File: src/rtl/id_ex_pkg.sv
// Shared decode constants, multiply/divide FSM states and helpers for the ID/EX execute stage.
package id_ex_pkg;

  localparam logic [5:0] OpRtype = 6'h00;
  localparam logic [5:0] OpJ     = 6'h02;
  localparam logic [5:0] OpBeq   = 6'h04;
  localparam logic [5:0] OpAddi  = 6'h08;
  localparam logic [5:0] OpAndi  = 6'h0C;
  localparam logic [5:0] OpOri   = 6'h0D;
  localparam logic [5:0] OpLw    = 6'h23;
  localparam logic [5:0] OpSw    = 6'h2B;

  localparam logic [5:0] FnSll  = 6'h00;
  localparam logic [5:0] FnSrl  = 6'h02;
  localparam logic [5:0] FnMfhi = 6'h10;
  localparam logic [5:0] FnMflo = 6'h12;
  localparam logic [5:0] FnMult = 6'h18;
  localparam logic [5:0] FnDiv  = 6'h1A;
  localparam logic [5:0] FnAdd  = 6'h20;
  localparam logic [5:0] FnSub  = 6'h22;
  localparam logic [5:0] FnAnd  = 6'h24;
  localparam logic [5:0] FnOr   = 6'h25;
  localparam logic [5:0] FnSlt  = 6'h2A;

  localparam int unsigned IterCount = 32;

  typedef enum logic [1:0] {MdIdle, MdBusy, MdDone} md_state_e;

  function automatic logic [31:0] mag32(input logic [31:0] x);
    return x[31] ? (~x + 32'd1) : x;
  endfunction

endpackage

File: src/rtl/read_id_ex_if.sv
// ID_EX slot inputs and EX_MEM result outputs of the execute stage.
interface read_id_ex_if #(
  parameter int unsigned DATA_W = 32
);
  logic              in_valid;
  logic [7:0]        controller_EX;
  logic [5:0]        opcode_ex;
  logic [5:0]        func_ex;
  logic [4:0]        shamt_ex;
  logic [DATA_W-1:0] exec_data_1;
  logic [DATA_W-1:0] exec_data_2;
  logic [4:0]        exec_rd;
  logic [15:0]       immediate_ex;
  logic [25:0]       address_ex;

  logic              stall_ex;
  logic              mem_valid;
  logic [DATA_W-1:0] alu_result_mem;
  logic [DATA_W-1:0] store_data_mem;
  logic [4:0]        rd_mem;
  logic [7:0]        controller_MEM;
  logic              branch_taken;
  logic [DATA_W-1:0] branch_target;

  modport master (
    output in_valid, controller_EX, opcode_ex, func_ex, shamt_ex, exec_data_1, exec_data_2,
           exec_rd, immediate_ex, address_ex,
    input  stall_ex, mem_valid, alu_result_mem, store_data_mem, rd_mem, controller_MEM,
           branch_taken, branch_target
  );

  modport slave (
    input  in_valid, controller_EX, opcode_ex, func_ex, shamt_ex, exec_data_1, exec_data_2,
           exec_rd, immediate_ex, address_ex,
    output stall_ex, mem_valid, alu_result_mem, store_data_mem, rd_mem, controller_MEM,
           branch_taken, branch_target
  );
endinterface

File: src/rtl/muldiv_iter.sv
// Iterative signed multiply/divide (one step per cycle) owning the HI/LO registers.
module muldiv_iter
  import id_ex_pkg::*;
(
  input  logic        clock,
  input  logic        reset,
  input  logic        start,
  input  logic        is_div,
  input  logic [31:0] op_a,
  input  logic [31:0] op_b,
  output logic        busy,
  output logic        done,
  output logic [31:0] hi,
  output logic [31:0] lo
);

  md_state_e   state_q, state_d;
  logic [5:0]  count_q, count_d;
  logic [63:0] acc_q, acc_d;
  logic [31:0] mag_q, mag_d;
  logic [31:0] dividend_q, dividend_d;
  logic        is_div_q, is_div_d;
  logic        neg_lo_q, neg_lo_d;
  logic        neg_hi_q, neg_hi_d;
  logic        div0_q, div0_d;
  logic [31:0] hi_q, hi_d;
  logic [31:0] lo_q, lo_d;

  logic [32:0] add_sum;
  logic [32:0] trial;
  logic [63:0] prod;

  always_comb begin
    state_d    = state_q;
    count_d    = count_q;
    acc_d      = acc_q;
    mag_d      = mag_q;
    dividend_d = dividend_q;
    is_div_d   = is_div_q;
    neg_lo_d   = neg_lo_q;
    neg_hi_d   = neg_hi_q;
    div0_d     = div0_q;
    hi_d       = hi_q;
    lo_d       = lo_q;

    // Operands are held as magnitudes; signs are reapplied once in the done state.
    add_sum = {1'b0, acc_q[63:32]} + (acc_q[0] ? {1'b0, mag_q} : 33'd0);
    trial   = {acc_q[63:32], acc_q[31]} - {1'b0, mag_q};
    prod    = neg_lo_q ? (~acc_q + 64'd1) : acc_q;

    unique case (state_q)
      MdIdle: begin
        if (start) begin
          state_d    = MdBusy;
          count_d    = '0;
          is_div_d   = is_div;
          mag_d      = is_div ? mag32(op_b) : mag32(op_a);
          acc_d      = {32'd0, is_div ? mag32(op_a) : mag32(op_b)};
          neg_lo_d   = op_a[31] ^ op_b[31];
          neg_hi_d   = is_div ? op_a[31] : (op_a[31] ^ op_b[31]);
          div0_d     = (op_b == 32'd0);
          dividend_d = op_a;
        end
      end
      MdBusy: begin
        count_d = count_q + 6'd1;
        if (!is_div_q) begin
          acc_d = {add_sum, acc_q[31:1]};
        end else if (!trial[32]) begin
          acc_d = {trial[31:0], acc_q[30:0], 1'b1};
        end else begin
          acc_d = {acc_q[62:0], 1'b0};
        end
        if (count_q == 6'(IterCount - 1)) state_d = MdDone;
      end
      MdDone: begin
        state_d = MdIdle;
        if (!is_div_q) begin
          hi_d = prod[63:32];
          lo_d = prod[31:0];
        end else if (div0_q) begin
          hi_d = dividend_q;
          lo_d = 32'hFFFF_FFFF;
        end else begin
          hi_d = neg_hi_q ? (~acc_q[63:32] + 32'd1) : acc_q[63:32];
          lo_d = neg_lo_q ? (~acc_q[31:0] + 32'd1) : acc_q[31:0];
        end
      end
      default: state_d = MdIdle;
    endcase
  end

  always_ff @(posedge clock) begin
    if (!reset) begin
      state_q    <= MdIdle;
      count_q    <= '0;
      acc_q      <= '0;
      mag_q      <= '0;
      dividend_q <= '0;
      is_div_q   <= 1'b0;
      neg_lo_q   <= 1'b0;
      neg_hi_q   <= 1'b0;
      div0_q     <= 1'b0;
      hi_q       <= '0;
      lo_q       <= '0;
    end else begin
      state_q    <= state_d;
      count_q    <= count_d;
      acc_q      <= acc_d;
      mag_q      <= mag_d;
      dividend_q <= dividend_d;
      is_div_q   <= is_div_d;
      neg_lo_q   <= neg_lo_d;
      neg_hi_q   <= neg_hi_d;
      div0_q     <= div0_d;
      hi_q       <= hi_d;
      lo_q       <= lo_d;
    end
  end

  assign busy = (state_q != MdIdle);
  assign done = (state_q == MdDone);
  assign hi   = hi_q;
  assign lo   = lo_q;

endmodule

File: src/rtl/read_id_ex.sv
// Execute stage: decodes the ID_EX slot and registers the EX_MEM result.
// Define MULDIV_EN to add mult/div/mfhi/mflo with HI/LO and the iterative unit.
module read_id_ex
  import id_ex_pkg::*;
#(
  parameter int unsigned DATA_W = 32
) (
  input logic         clock,
  input logic         reset,
  read_id_ex_if.slave bus
);

  logic              accept;
  logic              recog;
  logic              md_start;
  logic              md_is_div;
  logic              md_busy;
  logic              md_done;
  logic [DATA_W-1:0] rs, rt, sext_imm, zext_imm;
  logic [DATA_W-1:0] res_c, st_c, tg_c;
  logic              tk_c;

  logic              valid_q, valid_d;
  logic [DATA_W-1:0] result_q, result_d;
  logic [DATA_W-1:0] store_q, store_d;
  logic [4:0]        rd_q, rd_d;
  logic [7:0]        ctrl_q, ctrl_d;
  logic              taken_q, taken_d;
  logic [DATA_W-1:0] target_q, target_d;

`ifdef MULDIV_EN
  logic [DATA_W-1:0] md_hi, md_lo;

  muldiv_iter u_muldiv (
    .clock  (clock),
    .reset  (reset),
    .start  (md_start),
    .is_div (md_is_div),
    .op_a   (rs),
    .op_b   (rt),
    .busy   (md_busy),
    .done   (md_done),
    .hi     (md_hi),
    .lo     (md_lo)
  );
`else
  assign md_busy = 1'b0;
  assign md_done = 1'b0;
`endif

  assign rs       = bus.exec_data_1;
  assign rt       = bus.exec_data_2;
  assign sext_imm = {{(DATA_W-16){bus.immediate_ex[15]}}, bus.immediate_ex};
  assign zext_imm = {{(DATA_W-16){1'b0}}, bus.immediate_ex};
  assign accept   = bus.in_valid && !md_busy;

  always_comb begin
    recog     = 1'b1;
    res_c     = '0;
    st_c      = '0;
    tk_c      = 1'b0;
    tg_c      = '0;
    md_start  = 1'b0;
    md_is_div = 1'b0;

    unique case (bus.opcode_ex)
      OpRtype: begin
        unique case (bus.func_ex)
          FnAdd:  res_c = rs + rt;
          FnSub:  res_c = rs - rt;
          FnAnd:  res_c = rs & rt;
          FnOr:   res_c = rs | rt;
          FnSlt:  res_c = {{(DATA_W-1){1'b0}}, ($signed(rs) < $signed(rt))};
          FnSll:  res_c = rt << bus.shamt_ex;
          FnSrl:  res_c = rt >> bus.shamt_ex;
`ifdef MULDIV_EN
          // mult/div complete later from the iterative unit, not this cycle.
          FnMult, FnDiv: begin
            recog     = 1'b0;
            md_start  = accept;
            md_is_div = (bus.func_ex == FnDiv);
          end
          FnMfhi: res_c = md_hi;
          FnMflo: res_c = md_lo;
`endif
          default: recog = 1'b0;
        endcase
      end
      OpAddi: res_c = rs + sext_imm;
      OpAndi: res_c = rs & zext_imm;
      OpOri:  res_c = rs | zext_imm;
      OpLw, OpSw: begin
        res_c = rs + sext_imm;
        st_c  = rt;
      end
      OpBeq: begin
        tk_c = (rs == rt);
        tg_c = sext_imm;
      end
      OpJ: begin
        tk_c = 1'b1;
        tg_c = {{(DATA_W-26){1'b0}}, bus.address_ex};
      end
      default: recog = 1'b0;
    endcase
  end

  always_comb begin
    valid_d  = 1'b0;
    result_d = '0;
    store_d  = '0;
    rd_d     = '0;
    ctrl_d   = '0;
    taken_d  = 1'b0;
    target_d = '0;
    if (md_done) begin
      valid_d = 1'b1;
    end else if (accept && recog) begin
      valid_d  = 1'b1;
      result_d = res_c;
      store_d  = st_c;
      rd_d     = bus.exec_rd;
      ctrl_d   = bus.controller_EX;
      taken_d  = tk_c;
      target_d = tg_c;
    end
  end

  always_ff @(posedge clock) begin
    if (!reset) begin
      valid_q  <= 1'b0;
      result_q <= '0;
      store_q  <= '0;
      rd_q     <= '0;
      ctrl_q   <= '0;
      taken_q  <= 1'b0;
      target_q <= '0;
    end else begin
      valid_q  <= valid_d;
      result_q <= result_d;
      store_q  <= store_d;
      rd_q     <= rd_d;
      ctrl_q   <= ctrl_d;
      taken_q  <= taken_d;
      target_q <= target_d;
    end
  end

  assign bus.stall_ex       = md_busy;
  assign bus.mem_valid      = valid_q;
  assign bus.alu_result_mem = result_q;
  assign bus.store_data_mem = store_q;
  assign bus.rd_mem         = rd_q;
  assign bus.controller_MEM = ctrl_q;
  assign bus.branch_taken   = taken_q;
  assign bus.branch_target  = target_q;

endmodule

File: src/flat_wrapper.sv
// flat-port wrapper written by rule: the top's interface ports become plain ports
module read_id_ex_flat import id_ex_pkg::*;
#(
  parameter int unsigned DATA_W = 32
)
  (clock, reset, bus_in_valid, bus_controller_EX, bus_opcode_ex, bus_func_ex, bus_shamt_ex, bus_exec_data_1, bus_exec_data_2, bus_exec_rd, bus_immediate_ex, bus_address_ex, bus_stall_ex, bus_mem_valid, bus_alu_result_mem, bus_store_data_mem, bus_rd_mem, bus_controller_MEM, bus_branch_taken, bus_branch_target);
  read_id_ex_if #(.DATA_W(DATA_W)) bus_i ();
  input logic clock;
  input logic reset;
  input wire logic [$bits(bus_i.in_valid)-1:0] bus_in_valid;
  input wire logic [$bits(bus_i.controller_EX)-1:0] bus_controller_EX;
  input wire logic [$bits(bus_i.opcode_ex)-1:0] bus_opcode_ex;
  input wire logic [$bits(bus_i.func_ex)-1:0] bus_func_ex;
  input wire logic [$bits(bus_i.shamt_ex)-1:0] bus_shamt_ex;
  input wire logic [$bits(bus_i.exec_data_1)-1:0] bus_exec_data_1;
  input wire logic [$bits(bus_i.exec_data_2)-1:0] bus_exec_data_2;
  input wire logic [$bits(bus_i.exec_rd)-1:0] bus_exec_rd;
  input wire logic [$bits(bus_i.immediate_ex)-1:0] bus_immediate_ex;
  input wire logic [$bits(bus_i.address_ex)-1:0] bus_address_ex;
  output wire logic [$bits(bus_i.stall_ex)-1:0] bus_stall_ex;
  output wire logic [$bits(bus_i.mem_valid)-1:0] bus_mem_valid;
  output wire logic [$bits(bus_i.alu_result_mem)-1:0] bus_alu_result_mem;
  output wire logic [$bits(bus_i.store_data_mem)-1:0] bus_store_data_mem;
  output wire logic [$bits(bus_i.rd_mem)-1:0] bus_rd_mem;
  output wire logic [$bits(bus_i.controller_MEM)-1:0] bus_controller_MEM;
  output wire logic [$bits(bus_i.branch_taken)-1:0] bus_branch_taken;
  output wire logic [$bits(bus_i.branch_target)-1:0] bus_branch_target;
  assign bus_i.in_valid = bus_in_valid;
  assign bus_i.controller_EX = bus_controller_EX;
  assign bus_i.opcode_ex = bus_opcode_ex;
  assign bus_i.func_ex = bus_func_ex;
  assign bus_i.shamt_ex = bus_shamt_ex;
  assign bus_i.exec_data_1 = bus_exec_data_1;
  assign bus_i.exec_data_2 = bus_exec_data_2;
  assign bus_i.exec_rd = bus_exec_rd;
  assign bus_i.immediate_ex = bus_immediate_ex;
  assign bus_i.address_ex = bus_address_ex;
  assign bus_stall_ex = bus_i.stall_ex;
  assign bus_mem_valid = bus_i.mem_valid;
  assign bus_alu_result_mem = bus_i.alu_result_mem;
  assign bus_store_data_mem = bus_i.store_data_mem;
  assign bus_rd_mem = bus_i.rd_mem;
  assign bus_controller_MEM = bus_i.controller_MEM;
  assign bus_branch_taken = bus_i.branch_taken;
  assign bus_branch_target = bus_i.branch_target;
  read_id_ex #(.DATA_W(DATA_W)) u_core (.clock(clock), .reset(reset), .bus(bus_i));
endmodule
File: config.mk
export PLATFORM = asap7
export DESIGN_NAME = read_id_ex_flat
export DESIGN_NICKNAME = d
export VERILOG_FILES = /design/src/rtl/id_ex_pkg.sv /design/src/rtl/read_id_ex_if.sv /design/src/rtl/muldiv_iter.sv /design/src/rtl/read_id_ex.sv /design/src/flat_wrapper.sv
export SDC_FILE = /design/constraint.sdc
export NUM_CORES = 1
export LEC_CHECK = 0
export ABC_AREA = 0
export BUFFER_PORTS_ARGS = -buffer_cell BUFx2_ASAP7_75t_R
export CAP_MARGIN = 10
export CORE_ASPECT_RATIO = 1.25
export CORE_MARGIN = 1.5
export CORE_UTILIZATION = 65
export CORNER = BC
export CTS_CLUSTER_DIAMETER = 40
export DETAILED_ROUTE_END_ITERATION = 6
export PLACE_DENSITY_LB_ADDON = 0.2
export SYNTH_ARGS = -nofsm -noshare
export SYNTH_HDL_FRONTEND = slang
export SYNTH_SLANG_ARGS = --single-unit
File: constraint.sdc
# times in ps, capacitances in fF
create_clock -name clock -period 830 [get_ports clock]
set_input_delay 41.5 -clock clock [delete_from_list [all_inputs] [get_ports clock]]
set_output_delay 41.5 -clock clock [all_outputs]
set_load 5 [all_outputs]
File: asap7_excerpts/config.mk
# Excerpt of asap7/config.mk
# The design's config.mk overrides what is set with ?=.
export DONT_USE_CELLS          = *x1p*_ASAP7* *xp*_ASAP7*
export DONT_USE_CELLS          += SDF* ICG*
export IO_PLACER_H             ?= M4
export IO_PLACER_V             ?= M5
export MIN_ROUTING_LAYER       ?= M2
export MIN_CLK_ROUTING_LAYER   ?= M4
export MAX_ROUTING_LAYER       ?= M7
File: asap7_excerpts/tech.lef
# Excerpt of asap7/lef/asap7_tech_1x_201209.lef
LAYER M2
  TYPE ROUTING ;
  DIRECTION HORIZONTAL ;
  WIDTH 0.018 ;
  PITCH 0.045 0.036 ;
END M2
LAYER M3
  TYPE ROUTING ;
  DIRECTION VERTICAL ;
  PITCH 0.036 ;
  WIDTH 0.018 ;
END M3
LAYER M4
  TYPE ROUTING ;
  DIRECTION HORIZONTAL ;
  PITCH 0.048 ;
  WIDTH 0.024 ;
END M4
LAYER M5
  TYPE ROUTING ;
  DIRECTION VERTICAL ;
  PITCH 0.048 ;
  WIDTH 0.024 ;
END M5
LAYER M6
  TYPE ROUTING ;
  DIRECTION HORIZONTAL ;
  PITCH 0.064 ;
  WIDTH 0.032 ;
END M6
LAYER M7
  TYPE ROUTING ;
  DIRECTION VERTICAL ;
  PITCH 0.064 ;
  WIDTH 0.032 ;
  TYPE ROUTING ;
  DIRECTION VERTICAL ;
END M7
# Excerpt of asap7/lef/asap7sc7p5t_28_R_1x_220121a.lef
SITE asap7sc7p5t
  CLASS CORE ;
  SIZE 0.054 BY 0.270 ;
END asap7sc7p5t
File: asap7_excerpts/setRC.tcl
# Excerpt of asap7/setRC.tcl
# kohm/um and fF/um, for estimates until the routed wires are extracted.
set_layer_rc -layer M2 -resistance 4.62311E-02 -capacitance 1.84542E-01
set_layer_rc -layer M3 -resistance 3.63251E-02 -capacitance 1.53955E-01
set_layer_rc -layer M4 -resistance 2.03083E-02 -capacitance 1.89434E-01
set_layer_rc -layer M5 -resistance 1.93005E-02 -capacitance 1.71593E-01
set_layer_rc -layer M6 -resistance 1.18619E-02 -capacitance 1.76146E-01
set_layer_rc -layer M7 -resistance 1.25311E-02 -capacitance 1.47030E-01
set_wire_rc -signal -resistance 3.23151E-02 -capacitance 1.73323E-01
set_wire_rc -clock -resistance 5.13971E-02 -capacitance 1.44549E-01
File: asap7_excerpts/cells.lib
/* Excerpt of the cell library that the flow read, with its values unchanged. It holds, for a
   selection of cell families, the type with the most instances after synthesis (run 1). Some cells
   of the worst setup path after layout (run 1) are included. Some of that path's arcs have their
   delay table, with only the index points near the path's slews and loads. Of an arc's conditions,
   only those that set its delay on the path are kept. Further tables are examples, with their first
   few index points only. All files have the units and conditions of the first. Other cells,
   attributes and tables are omitted. */
/* asap7/lib/NLDM/asap7sc7p5t_AO_RVT_FF_nldm_211120.lib.gz */
library (asap7sc7p5t_AO_RVT_FF_nldm_211120) {
  delay_model : table_lookup;
  capacitive_load_unit (1,ff);
  leakage_power_unit : "1pW";
  time_unit : "1ps";
  voltage_unit : "1V";
  nom_temperature : 0;
  nom_voltage : 0.77;
  operating_conditions (PVT_0P77V_0C) {
    process : 1;
    temperature : 0;
    voltage : 0.77;
  }
  lu_table_template (delay_template_7x7_x1) {
    variable_1 : input_net_transition;
    variable_2 : total_output_net_capacitance;
  }
  cell (AO21x1_ASAP7_75t_R) {
    area : 0.08748;
    leakage_power () {
      value : 82.0151;
    }
    pin (Y) {
      direction : output;
      function : "(A1 * A2) + (B)";
      max_capacitance : 46.08;
      timing () {
        related_pin : "B";
        timing_sense : positive_unate;
        timing_type : combinational;
        when : "(!A1 * A2)";
        cell_fall (delay_template_7x7_x1) {
          index_1 ("20, 40");
          index_2 ("0.72, 1.44, 2.88");
          values ( \
            "18.1893, 20.3957, 24.1997", \
            "21.4145, 23.7052, 27.5874" \
          );
        }
      }
    }
    pin (A1) {
      direction : input;
      capacitance : 0.620008;
    }
    pin (A2) {
      direction : input;
      capacitance : 0.634173;
    }
    pin (B) {
      direction : input;
      capacitance : 0.634463;
    }
  }
}
/* asap7/lib/NLDM/asap7sc7p5t_INVBUF_RVT_FF_nldm_220122.lib.gz */
library (asap7sc7p5t_INVBUF_RVT_FF_nldm_211120) {
  lu_table_template (delay_template_7x7_x1) {
    variable_1 : input_net_transition;
    variable_2 : total_output_net_capacitance;
  }
  cell (BUFx2_ASAP7_75t_R) {
    area : 0.0729;
    leakage_power () {
      value : 86.9786;
    }
    pin (Y) {
      direction : output;
      function : "A";
      max_capacitance : 92.16;
      timing () {
        related_pin : "A";
        timing_sense : positive_unate;
        timing_type : combinational;
        cell_rise (delay_template_7x7_x1) {
          index_1 ("5, 10");
          index_2 ("23.04, 46.08, 92.16");
          values ( \
            "42.2618, 72.6543, 133.354", \
            "43.7948, 74.1835, 134.892" \
          );
        }
      }
    }
    pin (A) {
      direction : input;
      capacitance : 0.577042;
    }
  }
  cell (INVx1_ASAP7_75t_R) {
    area : 0.04374;
    leakage_power () {
      value : 32.6162;
    }
    pin (Y) {
      direction : output;
      function : "!A";
      max_capacitance : 46.08;
      timing () {
        related_pin : "A";
        timing_sense : negative_unate;
        timing_type : combinational;
        cell_fall (delay_template_7x7_x1) {
          index_1 ("80, 160, 320");
          index_2 ("23.04, 46.08");
          values ( \
            "80.1167, 133.667", \
            "104.651, 159.314", \
            "137.12, 207.424" \
          );
        }
      }
    }
    pin (A) {
      direction : input;
      capacitance : 0.683716;
    }
  }
}
/* asap7/lib/NLDM/asap7sc7p5t_OA_RVT_FF_nldm_211120.lib.gz */
library (asap7sc7p5t_OA_RVT_FF_nldm_211120) {
  cell (OA211x2_ASAP7_75t_R) {
    area : 0.11664;
    leakage_power () {
      value : 109.87;
    }
    pin (Y) {
      direction : output;
      function : "(A1 * B * C) + (A2 * B * C)";
      max_capacitance : 92.16;
    }
    pin (A1) {
      direction : input;
      capacitance : 0.541166;
    }
    pin (A2) {
      direction : input;
      capacitance : 0.570419;
    }
    pin (B) {
      direction : input;
      capacitance : 0.437017;
    }
    pin (C) {
      direction : input;
      capacitance : 0.447261;
    }
  }
}
/* asap7/lib/NLDM/asap7sc7p5t_SIMPLE_RVT_FF_nldm_211120.lib.gz */
library (asap7sc7p5t_SIMPLE_RVT_FF_nldm_250407) {
  lu_table_template (delay_template_7x7) {
    variable_1 : input_net_transition;
    variable_2 : total_output_net_capacitance;
  }
  power_lut_template (power_template_7x7) {
    variable_1 : input_transition_time;
    variable_2 : total_output_net_capacitance;
  }
  cell (AND2x2_ASAP7_75t_R) {
    area : 0.08748;
    cell_leakage_power : 91.3895;
    leakage_power () {
      value : 91.3895;
    }
    pin (Y) {
      direction : output;
      function : "(A * B)";
      max_capacitance : 92.16;
      timing () {
        related_pin : "B";
        timing_sense : positive_unate;
        timing_type : combinational;
        cell_fall (delay_template_7x7) {
          index_1 ("10, 20");
          index_2 ("1.44, 2.88");
          values ( \
            "15.5715, 17.8149", \
            "18.7696, 20.9977" \
          );
        }
      }
      internal_power () {
        related_pin : "B";
        rise_power (power_template_7x7) {
          index_1 ("5, 10, 20");
          index_2 ("1.44, 2.88, 5.76");
          values ( \
            "0.577474, 0.596758, 0.615319", \
            "0.568742, 0.585598, 0.606037", \
            "0.557753, 0.568179, 0.590072" \
          );
        }
      }
    }
    pin (A) {
      direction : input;
      capacitance : 0.565527;
    }
    pin (B) {
      direction : input;
      capacitance : 0.577011;
    }
  }
  cell (NAND2x1_ASAP7_75t_R) {
    area : 0.08748;
    pin (Y) {
      direction : output;
      function : "(!A) + (!B)";
      max_capacitance : 46.08;
      timing () {
        related_pin : "A";
        timing_sense : negative_unate;
        timing_type : combinational;
        cell_rise (delay_template_7x7) {
          index_1 ("160, 320");
          index_2 ("5.76, 11.52");
          values ( \
            "61.2265, 84.8613", \
            "85.2453, 116.418" \
          );
        }
      }
    }
    pin (A) {
      direction : input;
      capacitance : 1.07898;
    }
    pin (B) {
      direction : input;
      capacitance : 1.08055;
    }
  }
  cell (NOR2x1_ASAP7_75t_R) {
    area : 0.08748;
    pin (Y) {
      direction : output;
      function : "(!A * !B)";
      max_capacitance : 46.08;
      timing () {
        related_pin : "A";
        timing_sense : negative_unate;
        timing_type : combinational;
        cell_fall (delay_template_7x7) {
          index_1 ("80, 160");
          index_2 ("1.44, 2.88, 5.76");
          values ( \
            "21.9238, 28.4973, 39.1519", \
            "28.8276, 37.3514, 51.4132" \
          );
        }
      }
    }
    pin (A) {
      direction : input;
      capacitance : 1.08944;
    }
    pin (B) {
      direction : input;
      capacitance : 1.10419;
    }
  }
  cell (OR4x1_ASAP7_75t_R) {
    area : 0.10206;
    pin (Y) {
      direction : output;
      function : "(A) + (B) + (C) + (D)";
      max_capacitance : 46.08;
      timing () {
        related_pin : "B";
        timing_sense : positive_unate;
        timing_type : combinational;
        cell_fall (delay_template_7x7) {
          index_1 ("5, 10, 20, 40");
          index_2 ("0.72, 1.44, 2.88");
          values ( \
            "23.7375, 26.6206, 31.3224", \
            "24.6858, 27.5613, 32.2623", \
            "26.8262, 29.6945, 34.3977", \
            "30.6761, 33.656, 38.4304" \
          );
        }
      }
    }
    pin (A) {
      direction : input;
      capacitance : 0.65693;
    }
    pin (B) {
      direction : input;
      capacitance : 0.613645;
    }
    pin (C) {
      direction : input;
      capacitance : 0.612334;
    }
    pin (D) {
      direction : input;
      capacitance : 0.630443;
    }
  }
}
### Cells and area after synthesis (run 1), for the excerpt's cell types

Cells by type:

| cell | number | area (µm²) |
|---|---|---|
| INVx1 | 221 | 9.667 |
| AND2x2 | 216 | 18.896 |
| AO21x1 | 190 | 16.621 |
| BUFx2 | 158 | 11.518 |
| OA211x2 | 124 | 14.463 |
| NAND2x1 | 121 | 10.585 |
| NOR2x1 | 70 | 6.124 |
| OR4x1 | 35 | 3.572 |
| types not in the excerpt (43) | 986 | 141.368 |
| all cells | 2,121 | 232.813 |

### Worst setup path after layout (run 1), arc by arc

Extracted parasitics: loads include the wires, and delays are computed at the effective capacitance, not at the whole load.

| start of the path | value |
|---|---|
| path kind | input port to flip-flop |
| arrival at the input port | 41.5 ps |

Arcs:

| cell | timing arc | edge in and out | wire delay to the input (ps) | slew at the input (ps) | fanout | load capacitance (fF) | cell delay (ps) |
|---|---|---|---|---|---|---|---|
| BUFx2 | A->Y | rise->rise | 0.1 | 0.2 | 65 | 61.69 | 75.3 |
| INVx1 | A->Y | rise->fall | 34.8 | 229.7 | 39 | 34.47 | 141.8 |
| NAND2x1 | A->Y | fall->rise | 15.2 | 231.6 | 5 | 6.20 | 73.6 |
| NOR2x1 | A->Y | rise->fall | 1.5 | 86.8 | 1 | 1.79 | 24.0 |
| AO21x1 | B->Y | fall->fall | 0.4 | 27.9 | 1 | 0.68 | 19.3 |
| OR4x1 | B->Y | fall->fall | 0.0 | 10.5 | 1 | 1.80 | 28.7 |
| AO222x2 | A2->Y | fall->fall | 0.3 | 16.6 | 1 | 0.60 | 31.7 |
| AND2x2 | B->Y | fall->fall | 0.0 | 10.8 | 1 | 0.67 | 14.6 |

| at the end point | value |
|---|---|
| data arrival time | 503.0 ps |
| required time | 886.1 ps |
| path slack | 383.1 ps |

==> key figures, run 1 <==
Logic synthesis
  • Ranking of synthesized cells by area: DFFHQNx1, AND2x2, AO21x1
  • Syn_area_per_cell: between 0.1 and 0.15 µm²
  • Synth top area share: about an eighth
  • Top cells by count, synth: INVx1, AND2x2, AO21x1
  • Sequential cell area fraction in the yosys report: about an eighth
  • Yosys top cell by area: DFFHQNx1
  • Ys flop type: DFFHQNx1
  • Post-Syn Instances: roughly 2100
  • Yosys cell types: 51
  • Net count after synthesis: about 2300
  • Most common cell in the netlist: INVx1
  • YS warnings: 1
  • Async set or reset register ratio after synthesis: 0%
  • Mapped cell area: ~230 µm²
  • Post-synthesis sequential element count: 106

Route
  • M3 WL: roughly 3.5 mm
  • M2 wire length: between 2 and 2.5 mm
  • M4 wire length: 1.25 mm
  • Drt drc: 0
  • Drt first pass iters: 4
  • DRT iter0 DRCs: about 790
  • Vias post-DR: between 20000 and 25000
  • Vias per Instance: roughly 9.1
  • WL/cell: between 3 and 4 µm
  • ANT nets after route: 0
  • Top Layer Used: M7
  • DRT Wirelength: approximately 7.3 mm

Power and ir drop
  • VDD IR max: 1.13 mV
  • Pwr Density: around 2800 nW/µm²
  • Total power: 686 µW
  • Leakage power: about 0.17 µW

Placed design
  • Place WS: around 340 ps
  • Port bufs: approximately 250
  • DP Area: 241 µm²
  • Post-detail-place hpwl: 5.70 mm
  • GPL Wtd Cong: roughly 0.72

Clock tree
  • H-tree depth: 3
  • Post-CTS resize count: 0
  • CTS Buf Count: 9
  • Post-CTS setup buffer count: 0
  • CTS Sinks: about 110
  • Clock slew at reported path FFs: between 30 and 40 ps
  • Clk buf depth: 2
  • CTS Root Cell: BUFx4
  • TritonCTS clock tree: built

Critical path
  • CP Data Arrival Time: between 500 and 600 ps
  • Worst-path maximum fanout: between 60 and 70
  • Critical Path Start: bus_shamt_ex[3]
  • WP data required: 886 ps
  • CP Class: input pin to flip-flop
  • Setup crit end kind: flip-flop
  • Worst Setup EP: u_core.bus.alu_result_mem[5]
  • Setup crit start kind: input pin

STA
  • Final hold vios: 0
  • Final worst-path cycle share: roughly 54%
  • Tmin final: ~450 ps
  • Unrepaired setup endpoints after global routing: false
  • Final setup violation count: 0
  • Final TNS setup: 0 ps
  • Tightest Pin Transition: approximately 260 ps
  • Max transition margin: roughly a fifth
  • Fmax: between 2 and 2.5 GHz
  • Pins over their slew limit: 0
  • Slack of the critical path: around 380 ps
  • Worst hold slack: around 2.2 ps

Cells and area
  • # fillers: slightly above 2000
  • Storage cell area: slightly above 30 µm²
  • Share of cells above drive strength 1: between 40 and 50%
  • Final instance area: roughly 240 µm²
  • Area Overhead vs Synth: 5.12%
  • Multi-input gate area: 177 µm²
  • Final net count: around 2400
  • Number of diodes: 0

Global routing
  • First-pass GRT wire length: around 11 mm
  • Total congestion overflow: 0
  • Vias in the first global route: roughly 19000
  • Total track usage: between 10% and 20%
  • Largest net degree at the start of global routing: slightly above 80

Flow run
  • MaxCap Viol Count: 0

Floorplan
  • Full die area: 481 µm²
  • Rows: 77
  • Die width: 19.9 µm
  • Core ar.: 351 µm²
  • Die Ht: approximately 24 µm
  • I/O Pins: around 250
  • Initial core utilization: between 60% and 70%

Worst hold path
  • Hold Crit Class: input pin to flip-flop

Run status
  • Outcome: complete, no violations
-- registers in the layout, indices dropped and copies added, names as in the netlist --
name / cells
u_core.bus.controller_MEM: 8
u_core.bus.store_data_mem: 32
u_core.bus.branch_taken: 1
u_core.bus.branch_target: 27
u_core.bus.rd_mem: 5
u_core.bus.mem_valid: 1
u_core.bus.alu_result_mem: 32
-- report_power, final --
| group | switching (µW) | leakage [µW] | internal (µW) | total, µW |
|---|---|---|---|---|
| Sequential | 0.110 | 0.0175 | 192 | 192 |
| Combinational | 200 | 0.149 | 173 | 373 |
| Clock | 85.0 | 0.00147 | 36.4 | 121 |
-- worst max-delay path: stages --
cell and delay [ps]:
BUFx2 75, INVx1 142, NAND2x1 74, NOR2x1 24
AO21x1 19, OR4x1 29, AO222x2 32, AND2x2 15
-- what timing repair did --
item                       CTS  global route
setup endpoints to repair    0             0
hold endpoints to repair    13             0
hold buffers                13             0
-- placed cells by master (no fill, tap or decap), drive strengths merged, types with 12 or more instances in the layout --
cell type and instances:
AND4 25, AO22 22, OAI21 42, MAJ 104
AOI21 51, DFFHQN 106, AOI22 12, AND2 217
AO21 191, AOI211 24, XOR2 51, XNOR2 48
OA22 12, AO222 12, OR4 35, NAND2 121
AO32 20, AO221 30, OR3 77, AND3 56
OA211 124, BUF 277, OAI22 12, OA21 120
OR2 50, NOR2 70, AO31 14, INV 228
-- worst min path at each step --
stage	cells after the start	slack, ps	start	endpoint
6_report	2	2	bus_exec_data_2[31]	u_core.bus.store_data_mem[31]
5_1_grt	3	2	bus_controller_EX[2]	u_core.bus.controller_MEM[2]
4_1_cts	3	5	bus_controller_EX[1]	u_core.bus.controller_MEM[1]
3_5_place_dp	2	56	bus_controller_EX[5]	u_core.bus.controller_MEM[5]
3_3_place_gp	2	57	bus_exec_rd[4]	u_core.bus.rd_mem[4]
2_1_floorplan	1	44	bus_controller_EX[0]	u_core.bus.controller_MEM[0]
-- metal layers --
layer / global-route usage [%] / vias up
M7: 0.511 / -
M4: 4.78 / 341
M2: 37.3 / 11200
M5: 6.46 / 18
M1: - / 7676
M6: 0 / 4
M3: 36.2 / 2238
-- logic make-up after synthesis --
family	Yosys count	synth area share (%)
AOI/OAI and AO/OA	719	36.7
and+or+nand+nor	678	26.4
buffers and inverters	410	10.5
adders and majority gates	108	6.21
DFF	106	13.3
xor gates and xnor gates	99	6.85
other	1	0.0188
-- through the flow --
stage                     std cells  utilization [%]
after floorplan                2121                -
after global placement         2344             68.7
after detailed placement       2344             68.7
after CTS                      2373             69.6
after global routing           2373             69.6
final                          2373             69.6
-- cell type report --
type | instances | share of cell area [%]
flip-flops and latches | 106 | 12.6
well taps | 154 | 1.83
repair buffers | 268 | 8.02
clock buffers | 9 | 0.375
inverters | 224 | 4.02
multi-input cells | 1604 | 72.5
clock inverters | 7 | 0.637
tie cells | 1 | 0.0179
Power figures use the tool's default switching activity.
==> run 2: changes to the inputs <==
CORE_UTILIZATION = 60   (was 65)
clock period = 430 ps   (was 830 ps; I/O delays follow)
==> key figures, run 2 (synthesis results as in run 1) <==
Run status
  • Outcome: complete, no violations (unchanged)

Critical path
  • CP Buf/Inv Count: 2 (unchanged)
  • Setup crit end kind: flip-flop (unchanged)
  • Setup crit start kind: input pin (unchanged)
  • CP Data Arrival Time: 414 ps (was 503 ps)
  • Stages on worst setup path: 17 (was 8)
  • Delay-heaviest family, CP: compound AO/OA/AOI/OAI gates (was buffers and inverters)
  • Slowest Stage Delay on Critical Path: 44 ps (was 142 ps)
  • WP data required: 478 ps (was 886 ps)
  • Cell breakdown of the critical path: BUFx2 > BUFx2 > XOR2x2 > OR4x1 > OR4x1 > AO31x2 > AO31x2 > AO21x1 > OA21x2 > MAJx2 > MAJx2 > FAx1 > AOI22x1 > OA211x2 > AO21x1 > OAI21x1 > OA21x2 (was BUFx2 > INVx1 > NAND2x1 > NOR2x1 > AO21x1 > OR4x1 > AO222x2 > AND2x2)
  • Worst-path maximum fanout: 10 (was 65)
  • CP Class: input pin to flip-flop (unchanged)
  • Slowest CP cell: FAx1 (was INVx1)

Floorplan
  • Rows: 81 (was 77)
  • Die Ht: 25.0 µm (was 24.2 µm)
  • Die width: 20.6 µm (was 19.9 µm)
  • Core ar.: 385 µm² (was 351 µm²)
  • Full die area: 516 µm² (was 481 µm²)
  • I/O Pins: 251 (unchanged)
  • Initial core utilization: 60.5% (was 66.3%)

Cells and area
  • Final instance area: 253 µm² (was 245 µm²)
  • Commonest non-fill, non-tap cells in the layout: BUFx2, INVx1, AND2x2 (unchanged)
  • Post-layout util: 65.6% (was 69.6%)
  • Area Overhead vs Synth: 8.52% (was 5.12%)
  • Multi-input gate area: 177 µm² (unchanged)
  • Final net count: 2451 (was 2357)
  • Final Instance Count excl. Fillers: 2474 (was 2373)
  • Number of diodes: 0 (unchanged)
  • Share of cells above drive strength 1: 50.0% (was 47.9%)
  • # fillers: 2104 (was 2061)
  • Most common cell after layout, fill and taps aside: BUFx2 (unchanged)
  • Storage cell area: 30.9 µm² (unchanged)

Route
  • Vias per Instance: 8.89 (was 9.06)
  • M3 WL: 3.72 mm (was 3.53 mm)
  • DRT iter0 DRCs: 663 (was 793)
  • Drt drc: 0 (unchanged)
  • WL/cell: 3.08 µm (was 3.09 µm)
  • M2 wire length: 2.26 mm (was 2.09 mm)
  • M4 wire length: 1.21 mm (was 1.25 mm)
  • Vias post-DR: 22000 (was 21500)
  • ANT nets after route: 0 (unchanged)
  • Drt first pass iters: 4 (unchanged)
  • DRT Wirelength: 7.63 mm (was 7.34 mm)

STA
  • Fmax: 2.74 GHz
  • Final worst-path cycle share: 85.0%
  • Unrepaired setup endpoints after global routing: false (unchanged)
  • Tightest Pin Transition: 176 ps (was 255 ps)
  • Final TNS setup: 0 ps (unchanged)
  • Tmin final: around 370 ps
  • Final setup violation count: 0 (unchanged)
  • Final hold vios: 0 (unchanged)
  • Slack of the critical path: 64.4 ps (was 383 ps)
  • Pins over their slew limit: 0 (unchanged)
  • Max transition margin: 44.9% (was 20.2%)

Placed design
  • DP Area: 245 µm² (was 241 µm²)
  • Place WS: 27.5 ps (was 339 ps)
  • Post-detail-place hpwl: 6.03 mm (was 5.70 mm)
  • GPL Wtd Cong: 0.722 (was 0.718)
  • Placed Cells: 2383 (was 2344)
  • Port bufs: 249 (unchanged)

Worst hold path
  • Hold Crit Class: input pin to flip-flop (unchanged)
  • Hold Path Depth: 3 (was 2)

Clock tree
  • TritonCTS clock tree: built (unchanged)
  • H-tree depth: 3 (unchanged)
  • Clk buf depth: 2 (unchanged)
  • Post-CTS setup buffer count: 0 (unchanged)
  • CTS Root Cell: BUFx8 (was BUFx4)
  • CTS Buf Count: 9 (unchanged)
  • Clock slew at reported path FFs: 16 ps (was 31 ps)
  • CTS Sinks: 106 (unchanged)

Power and ir drop
  • Pwr Density: 5420 nW/µm² (was 2800 nW/µm²)
  • VDD IR max: 2.17 mV (was 1.13 mV)
  • Leakage power: 0.174 µW (was 0.168 µW)

Global routing
  • Vias in the first global route: 19100 (was 18700)
  • First-pass GRT wire length: 11.0 mm (was 10.6 mm)
  • Largest net degree at the start of global routing: 83 (was 81)
  • Total track usage: 17.0% (was 17.5%)
  • Total congestion overflow: 0 (unchanged)

Flow run
  • MaxCap Viol Count: 0 (unchanged)
## run 2: area by class of cell
type	instances	area share, %
Clock inverter	5	0.294
Inverter	224	3.90
Multi-Input combinational cell	1604	70.2
Tap cell	162	1.87
Timing Repair Buffer	362	10.8
Tie cell	1	0.0173
Sequential cell	106	12.2
Clock buffer	10	0.669
## run 2: worst paths after layout
kind	start	to	slack [ps]
max	bus_exec_data_2[9]	u_core.bus.alu_result_mem[31]	64
min	bus_immediate_ex[13]	u_core.bus.branch_target[13]	4
## run 2: report_power, final
part	internal (µW)	leakage (µW)	switching, µW
clock	111	0.00194	145
combinational	346	0.155	396
sequential	371	0.0175	0.210
total	828	0.174	541
## run 2: through the flow
stage | total power [µW] | hold WS [ps]
finish | 1370 | 4.14
CTS | 1360 | 0.0828
detailed placement | 1090 | 36.5
global placement | 1090 | 36.5
global route | 1400 | 0.856
floorplan | 997 | 24.5
## run 2: timing repair
item | in CTS | in global routing
resized for setup | 0 | 0
endpoints found under the hold margin | 53 | 10
hold buffers | 66 | 10
## run 2: routing by layer
| metal | part of all wire, % | global-route usage [%] |
|---|---|---|
| M6 | 0.052 | 0 |
| M2 | 30 | 35.2 |
| M7 | 0.21 | 0.329 |
| M3 | 49 | 35.5 |
| M4 | 16 | 5.75 |
| M5 | 5.4 | 6.13 |
